===== src/rtl/cook_timer.sv =====
// cook_timer: microwave-style BCD countdown timer with keypad entry, pause and a timed done alarm.
module cook_timer #(
   parameter int DONE_SECS = 5
) (
   input  logic       clk,
   input  logic       reset,
   input  logic       tick,
   input  logic [3:0] in,
   input  logic       pushButton,
   input  logic       onOff,
   output logic [3:0] min_tens,
   output logic [3:0] min_ones,
   output logic [3:0] sec_tens,
   output logic [3:0] sec_ones,
   output logic       heating,
   output logic       done,
   output logic [1:0] state
);
   localparam int CW = $clog2(DONE_SECS + 1);
   typedef enum logic [1:0] {IDLE = 2'd0, RUN = 2'd1, PAUSE = 2'd2, DONE = 2'd3} state_t;
   state_t state_q, state_d;
   logic [3:0] mt_q, mt_d, mo_q, mo_d, st_q, st_d, so_q, so_d;
   logic [3:0] dec_mt, dec_mo, dec_st, dec_so;
   logic [CW-1:0] cnt_q, cnt_d, cnt_inc;
   logic pb_q, pb_d, heating_q, heating_d, done_q, done_d;
   logic press, is_zero, dec_zero;
   assign press = pushButton & ~pb_q;
   assign is_zero = {mt_q, mo_q, st_q, so_q} == 16'h0000;
   assign cnt_inc = cnt_q + 1'b1;
   // One-second BCD borrow chain; only used while the time is nonzero.
   always_comb begin
      dec_so = (so_q != 4'd0) ? so_q - 4'd1 : 4'd9;
      dec_st = (so_q != 4'd0) ? st_q : (st_q != 4'd0) ? st_q - 4'd1 : 4'd5;
      dec_mo = (so_q != 4'd0 || st_q != 4'd0) ? mo_q : (mo_q != 4'd0) ? mo_q - 4'd1 : 4'd9;
      dec_mt = (so_q != 4'd0 || st_q != 4'd0 || mo_q != 4'd0) ? mt_q : mt_q - 4'd1;
      dec_zero = {dec_mt, dec_mo, dec_st, dec_so} == 16'h0000;
   end
   always_comb begin
      state_d = state_q;
      mt_d = mt_q;
      mo_d = mo_q;
      st_d = st_q;
      so_d = so_q;
      cnt_d = cnt_q;
      pb_d = pushButton;
      case (state_q)
         IDLE: begin
            if (press && in <= 4'd9) begin
               mt_d = mo_q;
               mo_d = st_q;
               st_d = so_q;
               so_d = in;
            end else if (press && in == 4'hA && !is_zero) begin
               state_d = RUN;
            end else if (press && in == 4'hC) begin
               {mt_d, mo_d, st_d, so_d} = 16'h0000;
            end
         end
         RUN: begin
            if (press && in == 4'hC) begin
               state_d = IDLE;
               {mt_d, mo_d, st_d, so_d} = 16'h0000;
            end else if (onOff) begin
               state_d = PAUSE;
            end else if (tick) begin
               {mt_d, mo_d, st_d, so_d} = {dec_mt, dec_mo, dec_st, dec_so};
               state_d = dec_zero ? DONE : RUN;
               cnt_d = '0;
            end
         end
         PAUSE: begin
            if (press && in == 4'hC) begin
               state_d = IDLE;
               {mt_d, mo_d, st_d, so_d} = 16'h0000;
            end else if (press && in == 4'hA && !onOff) begin
               state_d = RUN;
            end
         end
         default: begin
            if (press) begin
               state_d = IDLE;
            end else if (tick) begin
               cnt_d = cnt_inc;
               state_d = (cnt_inc == CW'(DONE_SECS)) ? IDLE : DONE;
            end
         end
      endcase
      heating_d = state_d == RUN;
      done_d = state_d == DONE;
   end
   always_ff @(posedge clk) begin
      pb_q <= pb_d;
      if (reset) begin
         state_q <= IDLE;
         {mt_q, mo_q, st_q, so_q} <= 16'h0000;
         cnt_q <= '0;
         heating_q <= 1'b0;
         done_q <= 1'b0;
      end else begin
         state_q <= state_d;
         {mt_q, mo_q, st_q, so_q} <= {mt_d, mo_d, st_d, so_d};
         cnt_q <= cnt_d;
         heating_q <= heating_d;
         done_q <= done_d;
      end
   end
   assign min_tens = mt_q;
   assign min_ones = mo_q;
   assign sec_tens = st_q;
   assign sec_ones = so_q;
   assign heating = heating_q;
   assign done = done_q;
   assign state = state_q;
endmodule


===== config.mk =====
export PLATFORM = asap7
export DESIGN_NAME = cook_timer
export DESIGN_NICKNAME = d
export VERILOG_FILES = /design/src/rtl/cook_timer.sv
export SDC_FILE = /design/constraint.sdc
export NUM_CORES = 1
export LEC_CHECK = 0
export ABC_AREA = 1
export BUFFER_PORTS_ARGS = -buffer_cell BUFx2_ASAP7_75t_R
export CAP_MARGIN = 20
export CORE_MARGIN = 1.2
export CORE_UTILIZATION = 40
export CORNER = BC
export DETAILED_ROUTE_END_ITERATION = 10
export PLACE_DENSITY = 0.69
export SLEW_MARGIN = 20
export SYNTH_ARGS = -nofsm -noshare
export SYNTH_HDL_FRONTEND = slang
export SYNTH_SLANG_ARGS = --single-unit
export TNS_END_PERCENT = 100

===== constraint.sdc =====
# times in ps, capacitances in fF
create_clock -name clk -period 280 [get_ports clk]
set_clock_uncertainty 10 [all_clocks]
set_input_delay 42 -clock clk [delete_from_list [all_inputs] [get_ports clk]]
set_output_delay 42 -clock clk [all_outputs]
set_load 2 [all_outputs]

==> results.md, run 1 <==
- Run status: completed
- Ys async rst share: 0%
- Sink Count: 24
- DRT antenna net count: 0
- Synth cell types: 29
- H-Tree Depth: 1
- Placed wire-length estimate: 516 um
- Cells after synthesis: 279
- CTS Buf Count: 3
- Placed Cells: 372
- Startpoint Class: flop
- DRC errors left: 0
- Xor/xnor cell area share of the yosys netlist: 2.51%
- Adder-Cell Fraction of Synth Area: 0%
- Post-Syn Area: 31.9 sq um
- Power per cell area: 7200 nW/um^2
- Compound-Gate Fraction of Synth Area: 27.5%
- Cts repair resizes: 0
- Drt first pass iters: 2
- Count of state elements after synthesis: 24
- Post-route setup TNS: 0 ps
- Leak: 0.0250 uW
- Fin crit share: 91.9%
- Final GP Congestion: 0.545
- I/O pin count: 29
- Clock-pin slew of the registers on the worst-case setup and hold paths: 31 ps
- Syn_nets: 288
- WS Path Type: flop to flop
- Reg2reg start: sec_ones[1]
- Critical Path Fanout Max: 16
- Crit path time final: 257 ps
- Simple-gate area share of the yosys netlist: 39.0%
- Worst setup margin: 22.6 ps
- Routed Wire Length: 642 um
- CTS tree: built
- Ys Warns: 1
- Crit path launch: sec_ones[1]
- Slew Viols, Final: 0
- Initial Util: 41.7%
- Fraction of layout cells with a size suffix above 1: 27.6%
- Maximum VDD drop: 2.23 mV
- CP required: 295 ps
- Fmax: 3890 MHz
- Fin cells: 376
- DRT iter0 DRCs: 46
- CTS root buffer: BUFx2
- Area growth, synth to finish: 12.7%
- Max-cap violations: 0
- Slew HR: 77.7%
- IO Port Bufs: 28
- Vias in the first global route: 2,168
- CP arrival: 273 ps
- Hold_sp: pushButton
- Avg WL per Cell: 1.71 um
- Die H: 11.3 um
- Setup violators final: 0
- Deepest clock path buffer count: 2
- CP endpoint kind: flop
- Pre-CTS setup slack: 24.2 ps
- RSZ-0062 raised after global routing: false
- Placeable Area: 76.5 sq um
- Worst hold path type: input pin to flop
- Nets: 323
- Largest family of logic cells by synthesized area: simple AND/OR/NAND/NOR gates
- Clock Latency Late Sink: 38 ps
- Largest net degree at the start of global routing: 18
- Antenna cells: 0
- Die footprint: 128 sq um
- # rows: 32
- DR vias: 2,364
- First-pass GRT wire length: 1030 um
- Grt ovf: 0
- Vias/cell: 6.29
- Register area share after synthesis: 21.9%
- Ys flop type: DFFHQNx1
- Mapped Avg Cell Area: 0.114 sq um
- Total track usage: 6.25%
- # fillers: 446
- Worst slew pin tran: 71.5 ps
- Endpoints failing hold: 0
- Chip width: 11.3 um
layout make-up:
cell class | instances | area, sq um | area share, %
Clock buffer | 3 | 0.219 | 0.608
Multi-Input combinational cell | 205 | 22.0 | 61.2
Tap cell | 64 | 1.87 | 5.19
Sequential cell | 24 | 7.00 | 19.5
Inverter | 41 | 1.87 | 5.19
Timing Repair Buffer | 39 | 2.99 | 8.31
stage by stage:
step	area, sq um	util, %	power (uW)	hold WS [ps]
2_1_floorplan	31.9	-	198	22.8
3_3_place_gp	35.7	46.6	208	34.9
3_5_place_dp	35.7	46.6	208	35.0
4_1_cts	36.0	47.0	260	4.56
5_1_grt	36.0	47.0	266	4.29
6_report	36.0	47.0	259	5.24
worst paths after layout:
kind,cells after the start,slack (ps),end
max,9,23,sec_ones[2]
min,2,5,pb_q
max reg2reg,9,23,sec_ones[2]
min reg2reg,2,41,cnt_q[2]
placed cells by master (no fill, tap or decap), drive strengths merged, types with 2 or more instances in the layout:
master / Yosys / layout
NAND2: 64 / 64
AND2: 5 / 5
OA21: 6 / 6
NOR2: 29 / 29
NAND3: 4 / 4
AND3: 11 / 11
OR2: 2 / 2
AOI21: 21 / 21
AND4: 3 / 3
NOR3: 2 / 2
DFFHQN: 24 / 24
OAI21: 23 / 23
BUF: 9 / 42
AO21: 17 / 17
XOR2: 5 / 5
INV: 41 / 41
AOI22: 8 / 8
logic make-up after synthesis:
logic type             after synthesis
AND/OR/NAND/NOR                    122
XOR/XNOR                             5
AO/OA/AOI/OAI                       78
buffers and inverters               50
flip-flops                          24
timing repair:
item | in CTS | in global routing
endpoints found under the hold margin | 1 | 0
hold buffers | 1 | 0
setup buffers | 0 | 0
cells in the mapped netlist, drive strengths merged (3+ instances only):
master,n,share of area [%]
AND2,5,1.4
AND3,11,3.0
AND4,3,0.96
AO21,17,4.7
AOI21,21,7.7
AOI22,8,3.7
BUF,9,3.2
DFFHQN,24,22
INV,41,5.8
NAND2,64,20
NAND3,4,2.4
NOR2,29,8.5
OA21,6,1.9
OAI21,23,8.4
XOR2,5,2.5
critical path, cell delays in order, from the launching register on:
cell and delay, ps:
DFFHQNx1 58, NAND2x2 21, NOR2x2 16, NAND2x2 21, NOR3x1 22, NAND3x1 18
OAI21x1 14, NAND2x2 35, NAND2x1 14, AOI21x1 9
registers in the layout, indices dropped and copies added, names as in the netlist:
register,cells
sec_tens,4
cnt_q,3
state,2
min_ones,4
heating,1
done,1
sec_ones,4
pb_q,1
min_tens,4
where the power goes:
part / internal [uW] / switching, uW / leakage [uW]
combinational: 25.8 / 44.2 / 0.0209
clock: 14.8 / 40.7 / 0.000130
sequential: 131 / 2.74 / 0.00394
total: 171 / 87.6 / 0.0250
routing by layer:
metal,track usage [%],wire length [um],vias up
M1,-,-,970
M2,14.6,266,1277
M3,12.5,309,101
M4,2.01,52,16
M5,1.06,14,0
M6,0,0,0
M7,0,0,-
(Power assumes the default switching activity.)
==> run 2: changes to the inputs <==
- clock period: 280 -> 250 ps (I/O delays scaled with it)
==> results.md, run 2 (synthesized netlist as in run 1, its figures left out) <==
- Run status: completed (unchanged)
- Nets: 339 (was 323)
- DRT antenna net count: 0 (unchanged)
- # fillers: 434 (was 446)
- Setup violators final: 0 (unchanged)
- Vias/cell: 6.24 (was 6.29)
- Fraction of layout cells with a size suffix above 1: 31.6% (was 27.6%)
- Crit path time final: 239 ps (was 257 ps)
- Startpoint Class: flop (unchanged)
- Area growth, synth to finish: 17.7% (was 12.7%)
- Final GP Congestion: 0.537 (was 0.545)
- CTS root buffer: BUFx2 (unchanged)
- Initial Util: 41.7% (unchanged)
- Slew Viols, Final: 0 (unchanged)
- Fmax: 4180 MHz (was 3890 MHz)
- Maximum VDD drop: 3.18 mV (was 2.23 mV)
- CTS Buf Count: 3 (unchanged)
- Vias in the first global route: 2,241 (was 2,168)
- Die H: 11.3 um (unchanged)
- Total track usage: 6.49% (was 6.25%)
- Leak: 0.0274 uW (was 0.0250 uW)
- Grt ovf: 0 (unchanged)
- Largest net degree at the start of global routing: 17 (was 18)
- Most common cell after layout, fill and taps aside: NAND2x1 (unchanged)
- Die footprint: 128 sq um (unchanged)
- Area of the multi-input gates: 22.0 sq um (unchanged)
- Hold slack: 10.5 ps (was 5.24 ps)
- Worst hold path type: input pin to flop (unchanged)
- Sw Share: 34.2% (was 33.8%)
- Placeable Area: 76.5 sq um (unchanged)
- RSZ-0062 raised after global routing: false (unchanged)
- DRC errors left: 0 (unchanged)
- Placed wire-length estimate: 529 um (was 516 um)
- Gate power share: 28.0% (was 27.1%)
- Psw: 103 uW (was 87.6 uW)
- Sequential share of power: 49.3% (was 51.5%)
- Clock Latency Late Sink: 38 ps (about the same)
- WS Path Type: flop to flop (unchanged)
- Clock power share: 22.7% (was 21.4%)
- Drt first pass iters: 2 (unchanged)
- Deepest clock path buffer count: 2 (unchanged)
- Clock-pin slew of the registers on the worst-case setup and hold paths: 33 ps (was 31 ps)
- IO Port Bufs: 28 (unchanged)
- CP endpoint kind: flop (unchanged)
- I/O pin count: 29 (unchanged)
- Placed Cells: 385 (was 372)
- CP required: 267 ps (was 295 ps)
- Chip width: 11.3 um (unchanged)
- Post-route setup TNS: 0 ps (unchanged)
- Most frequent cells in the layout: 48 x NAND2x1, 36 x INVx1, 33 x BUFx2 (was 48 x NAND2x1, 36 x INVx1, 32 x BUFx2)
- H-Tree Depth: 1 (unchanged)
- DRT iter0 DRCs: 26 (was 46)
- CP arrival: 256 ps (was 273 ps)
- Pint: 198 uW (was 171 uW)
- CTS tree: built (unchanged)
- Slew HR: 83.4% (was 77.7%)
- Critical Path Fanout Max: 11 (was 16)
- Max-cap violations: 0 (unchanged)
- Fin cells: 393 (was 376)
- # rows: 32 (unchanged)
- Avg WL per Cell: 1.65 um (was 1.71 um)
- Endpoints failing hold: 0 (unchanged)
- First-pass GRT wire length: 1070 um (was 1030 um)
- Worst slew pin tran: 53.0 ps (was 71.5 ps)
- Sink Count: 24 (unchanged)
- Register Area: 7.01 sq um (was 7.00 sq um)
- Power per cell area: 8030 nW/um^2 (was 7200 nW/um^2)
- Routed Wire Length: 650 um (was 642 um)
- Fin crit share: 95.6% (was 91.9%)
- DR vias: 2,452 (was 2,364)
- Antenna cells: 0 (unchanged)
run 2: changes by cell type in the layout (fill, tap and decap cells not counted), sizes merged:
| cell | delta |
|---|---|
| BUF | +16 |
| INV | +1 |
run 2: routing by layer:
layer	vias up	GRT usage (%)	share of wire (%)	wire length, um
M4	14	1.92	9.8	64
M5	0	0.926	2.2	14
M3	107	12.9	47	304
M7	-	0	0	0
M1	1003	-	-	-
M2	1328	15.6	41	266
M6	0	0	0	0
run 2: what timing repair did:
| item | CTS | global route |
|---|---|---|
| hold endpoints to repair | 1 | 0 |
| resized for setup | 0 | 1 |
| setup endpoints to repair | 0 | 10 |
| hold buffers | 2 | 0 |
| setup buffers | 0 | 2 |
run 2: power by group through the flow:
stage / logic, uW / clock network, uW / registers, uW
finish: 84.4 / 68.6 / 149
floorplan: 67.6 / 0 / 154
CTS: 84.4 / 70.1 / 149
detailed placement: 83.4 / 0 / 154
global placement: 83.4 / 0 / 154
global route: 88.7 / 72.6 / 149
run 2: worst max-delay path, stage by stage (launching register included):
cell and delay, ps:
DFFHQNx1 44, NAND2x1 14, INVx1 18, NAND2x2 20, NOR3x1 24, NAND3x1 18
OAI21x1 14, NAND2x2 20, BUFx6f 22, NAND2x1 9, AOI21x1 8
run 2: worst paths after layout:
kind / startpoint / to / slack [ps] / depth (start not counted)
setup reg to reg: min_ones[0] / sec_ones[3] / 11 / 10
hold reg to reg: cnt_q[2] / cnt_q[2] / 41 / 2
setup / recovery: min_ones[0] / sec_ones[3] / 11 / 10
hold / removal: reset / min_tens[3] / 10 / 2
run 2: layout make-up:
class                      instances  share of cell area, %
clock buffer                       3                  0.582
clock inverter                     1                  0.194
inverter                          41                   4.97
multi-input combinational        205                   58.7
sequential                        24                   18.7
tap                               64                   4.97
timing repair buffer              55                   12.0
run 2: metrics by stage:
| stage | setup WS [ps] | area, sq um | total power [uW] | utilization [%] |
|---|---|---|---|---|
| final | 10.9 | 37.6 | 302 | 49.1 |
| after global routing | 0.506 | 37.6 | 310 | 49.1 |
| after CTS | 8.89 | 37.4 | 303 | 48.8 |
| after detailed placement | 11.2 | 36.9 | 238 | 48.3 |
| after global placement | 11.9 | 36.9 | 238 | 48.3 |
| after floorplan | 8.06 | 31.9 | 222 | - |
==> run 3: changes to the inputs <==
- ABC_AREA: 1 -> default
- PLACE_DENSITY: 0.69 -> 0.7
==> results.md, run 3 <==
- IO Port Bufs: 28 (unchanged)
- Post-CTS setup buffers: 0 (unchanged)
- Fin cells: 331 (was 393)
- Cells after synthesis: 228 (was 279)
- Sink Count: 24 (unchanged)
- Grt ovf: 0 (unchanged)
- Register area share after synthesis: 25.1% (was 21.9%)
- Slowest stage delay, CP: 58 ps (was 44 ps)
- Slew HR: 70.0% (was 83.4%)
- Run status: completed (unchanged)
- Clock-pin slew of the registers on the worst-case setup and hold paths: 37 ps (was 33 ps)
- Die footprint: 115 sq um (was 128 sq um)
- Cts repair resizes: 0 (unchanged)
- Synth cell count leaders: 32 x INVx1, 24 x DFFHQNx1, 18 x AO32x1 (was 48 x NAND2x1, 36 x INVx1, 26 x NOR2x1)
- Routed Wire Length: 688 um (was 650 um)
- Ys async rst share: 0% (unchanged)
- Total track usage: 7.22% (was 6.49%)
- CTS root buffer: BUFx2 (unchanged)
- First-pass GRT wire length: 1060 um (was 1070 um)
- Hold path depth: 3 (was 2)
- Most frequent cells in the layout: 33 x BUFx2, 32 x INVx1, 24 x DFFHQNx1 (was 48 x NAND2x1, 36 x INVx1, 33 x BUFx2)
- I/O pin count: 29 (unchanged)
- Antenna cells: 0 (unchanged)
- DRC errors left: 0 (unchanged)
- DRT iter0 DRCs: 74 (was 26)
- Fin crit share: 92.4% (was 95.6%)
- R2r setup slk: 19 ps (was 11 ps)
- Top cells by area, synth: DFFHQNx1 25%, AO32x1 7.5%, AND2x2 5.3% (was DFFHQNx1 22%, NAND2x1 13%, OAI21x1 8.4%)
- Ys flop type: DFFHQNx1 (unchanged)
- Leak: 0.0231 uW (was 0.0274 uW)
- Slew Viols, Final: 0 (unchanged)
- RSZ-0062 raised after global routing: false (unchanged)
- Most common cell in the synthesized netlist: INVx1 (was NAND2x1)
- CP Cell Sequence: AND4x1, AND4x2, NOR3x2, OR3x1, AO32x1 (was NAND2x1, INVx1, NAND2x2, NOR3x1, NAND3x1, OAI21x1, NAND2x2, BUFx6f, NAND2x1, AOI21x1)
- Ys Warns: 1 (unchanged)
- Mapped Avg Cell Area: 0.122 sq um (was 0.114 sq um)
- Reg2reg start: min_tens[0] (was min_ones[0])
- Power per cell area: 9300 nW/um^2 (was 8030 nW/um^2)
- Placed Cells: 325 (was 385)
- Avg WL per Cell: 2.08 um (was 1.65 um)
- CTS tree: built (unchanged)
- Die H: 10.7 um (was 11.3 um)
- Endpoints failing hold: 0 (unchanged)
- Max-cap violations: 0 (unchanged)
- CTS Buf Count: 3 (unchanged)
- Vias/cell: 7.39 (was 6.24)
- DRT antenna net count: 0 (unchanged)
- Placed wire-length estimate: 533 um (was 529 um)
- Worst slew pin tran: 96.1 ps (was 53.0 ps)
- Clock Latency Late Sink: 40 ps (was 38 ps)
- Fmax: 4330 MHz (was 4180 MHz)
- Most common cell after layout, fill and taps aside: BUFx2 (was NAND2x1)
- Vias in the first global route: 2,188 (was 2,241)
- WS Path Type: flop to flop (unchanged)
- Setup violators final: 0 (unchanged)
- Hold_sp: pushButton (was reset)
- Cells on worst reg2reg path: 5 (was 10)
- Final GP Congestion: 0.594 (was 0.537)
- Area growth, synth to finish: 18.0% (was 17.7%)
- H-Tree Depth: 1 (unchanged)
- # rows: 30 (was 32)
- Synth cell types: 33 (was 29)
- Fraction of layout cells with a size suffix above 1: 38.0% (was 31.6%)
- Share of the synthesized area in the top cell type: 25.1% (was 21.9%)
- Crit path time final: 231 ps (was 239 ps)
- Initial Util: 41.6% (was 41.7%)
- CP required: 281 ps (was 267 ps)
- CP max stage cell: DFFHQNx1 (unchanged)
- Min-Delay Endpoint: pb_q (was min_tens[3])
- Placeable Area: 66.9 sq um (was 76.5 sq um)
- Largest net degree at the start of global routing: 22 (was 17)
- DR vias: 2,446 (was 2,452)
- Drt first pass iters: 4 (was 2)
- Worst hold path type: input pin to flop (unchanged)
- Count of state elements after synthesis: 24 (unchanged)
- Nets: 281 (was 339)
- Deepest clock path buffer count: 2 (unchanged)
- Post-route setup TNS: 0 ps (unchanged)
- Post-Syn Area: 27.8 sq um (was 31.9 sq um)
- CP endpoint kind: flop (unchanged)
- Largest area contributor in the netlist: DFFHQNx1 (unchanged)
- Chip width: 10.7 um (was 11.3 um)
- Maximum VDD drop: 3.10 mV (was 3.18 mV)
- Startpoint Class: flop (unchanged)
- Critical Path Fanout Max: 11 (unchanged)
- Critical R2R Capture: min_ones[0] (was sec_ones[3])
- CP arrival: 262 ps (was 256 ps)
- Final Util: 49.1% (about the same)
- Syn_nets: 237 (was 288)
## run 3: where the power goes
part / internal (uW) / switching (uW)
clock network: 26.1 / 50.2
logic: 36.6 / 43.0
registers: 147 / 2.10
## run 3: logic make-up (layout without fill, tap and decap cells)
family	Yosys count	count (layout)	share of synthesized area [%]
compound gates	68	68	31.3
xor+xnor	6	6	3.46
buf+inv	44	87	8.96
flops	24	24	25.1
simple gates	86	86	31.1
## run 3: per-stage QoR
step	hold WS [ps]	cell area, sq um	setup WS [ps]	power (uW)
floorplan	18.3	27.8	30.4	218
global placement	32.1	32.4	19.6	233
detailed placement	32.5	32.4	18.1	233
CTS	1.54	32.8	24.9	303
global route	12.0	32.8	17.0	312
finish	13.4	32.8	19.0	305
## run 3: cell type report
type                       count  area (sq um)
sequential                    24          7.00
timing repair buffer          51          4.02
tap                           60          1.75
fill                         384          34.1
clock buffer                   4         0.335
multi-input combinational    160          18.3
inverter                      32          1.40
## run 3: how the worst max path moves through the flow
stage	depth (start not counted)	slack [ps]	end	from
finish	5	19	min_ones[0]	min_tens[0]
global route	5	17	min_ones[0]	min_tens[0]
CTS	5	25	min_ones[0]	min_tens[0]
detailed placement	7	18	min_tens[0]	in[2]
global placement	7	20	min_tens[0]	in[2]
floorplan	6	30	min_ones[1]	sec_ones[2]
## run 3: worst max-delay path: cells and delay by family (launching register included)
| family | cells | cell delay, ps |
|---|---|---|
| and+or+nand+nor | 4 | 126 |
| AOI/OAI and AO/OA | 1 | 35 |
| DFF | 1 | 58 |
## run 3: per-layer routing
layer | share of wire, % | GRT usage (%) | vias to the layer above | routed length, um
M3 | 48 | 14.2 | 170 | 328
M6 | 0 | 0 | 0 | 0
M2 | 40 | 17.4 | 1314 | 273
M1 | - | - | 944 | -
M5 | 2.2 | 1.66 | 0 | 15
M7 | 0 | 0 | - | 0
M4 | 10 | 1.64 | 18 | 71
## run 3: what timing repair did
action                     4_1_cts  5_1_grt
hold endpoints to repair         1        1
hold buffers                     1        1
setup endpoints to repair        0        0
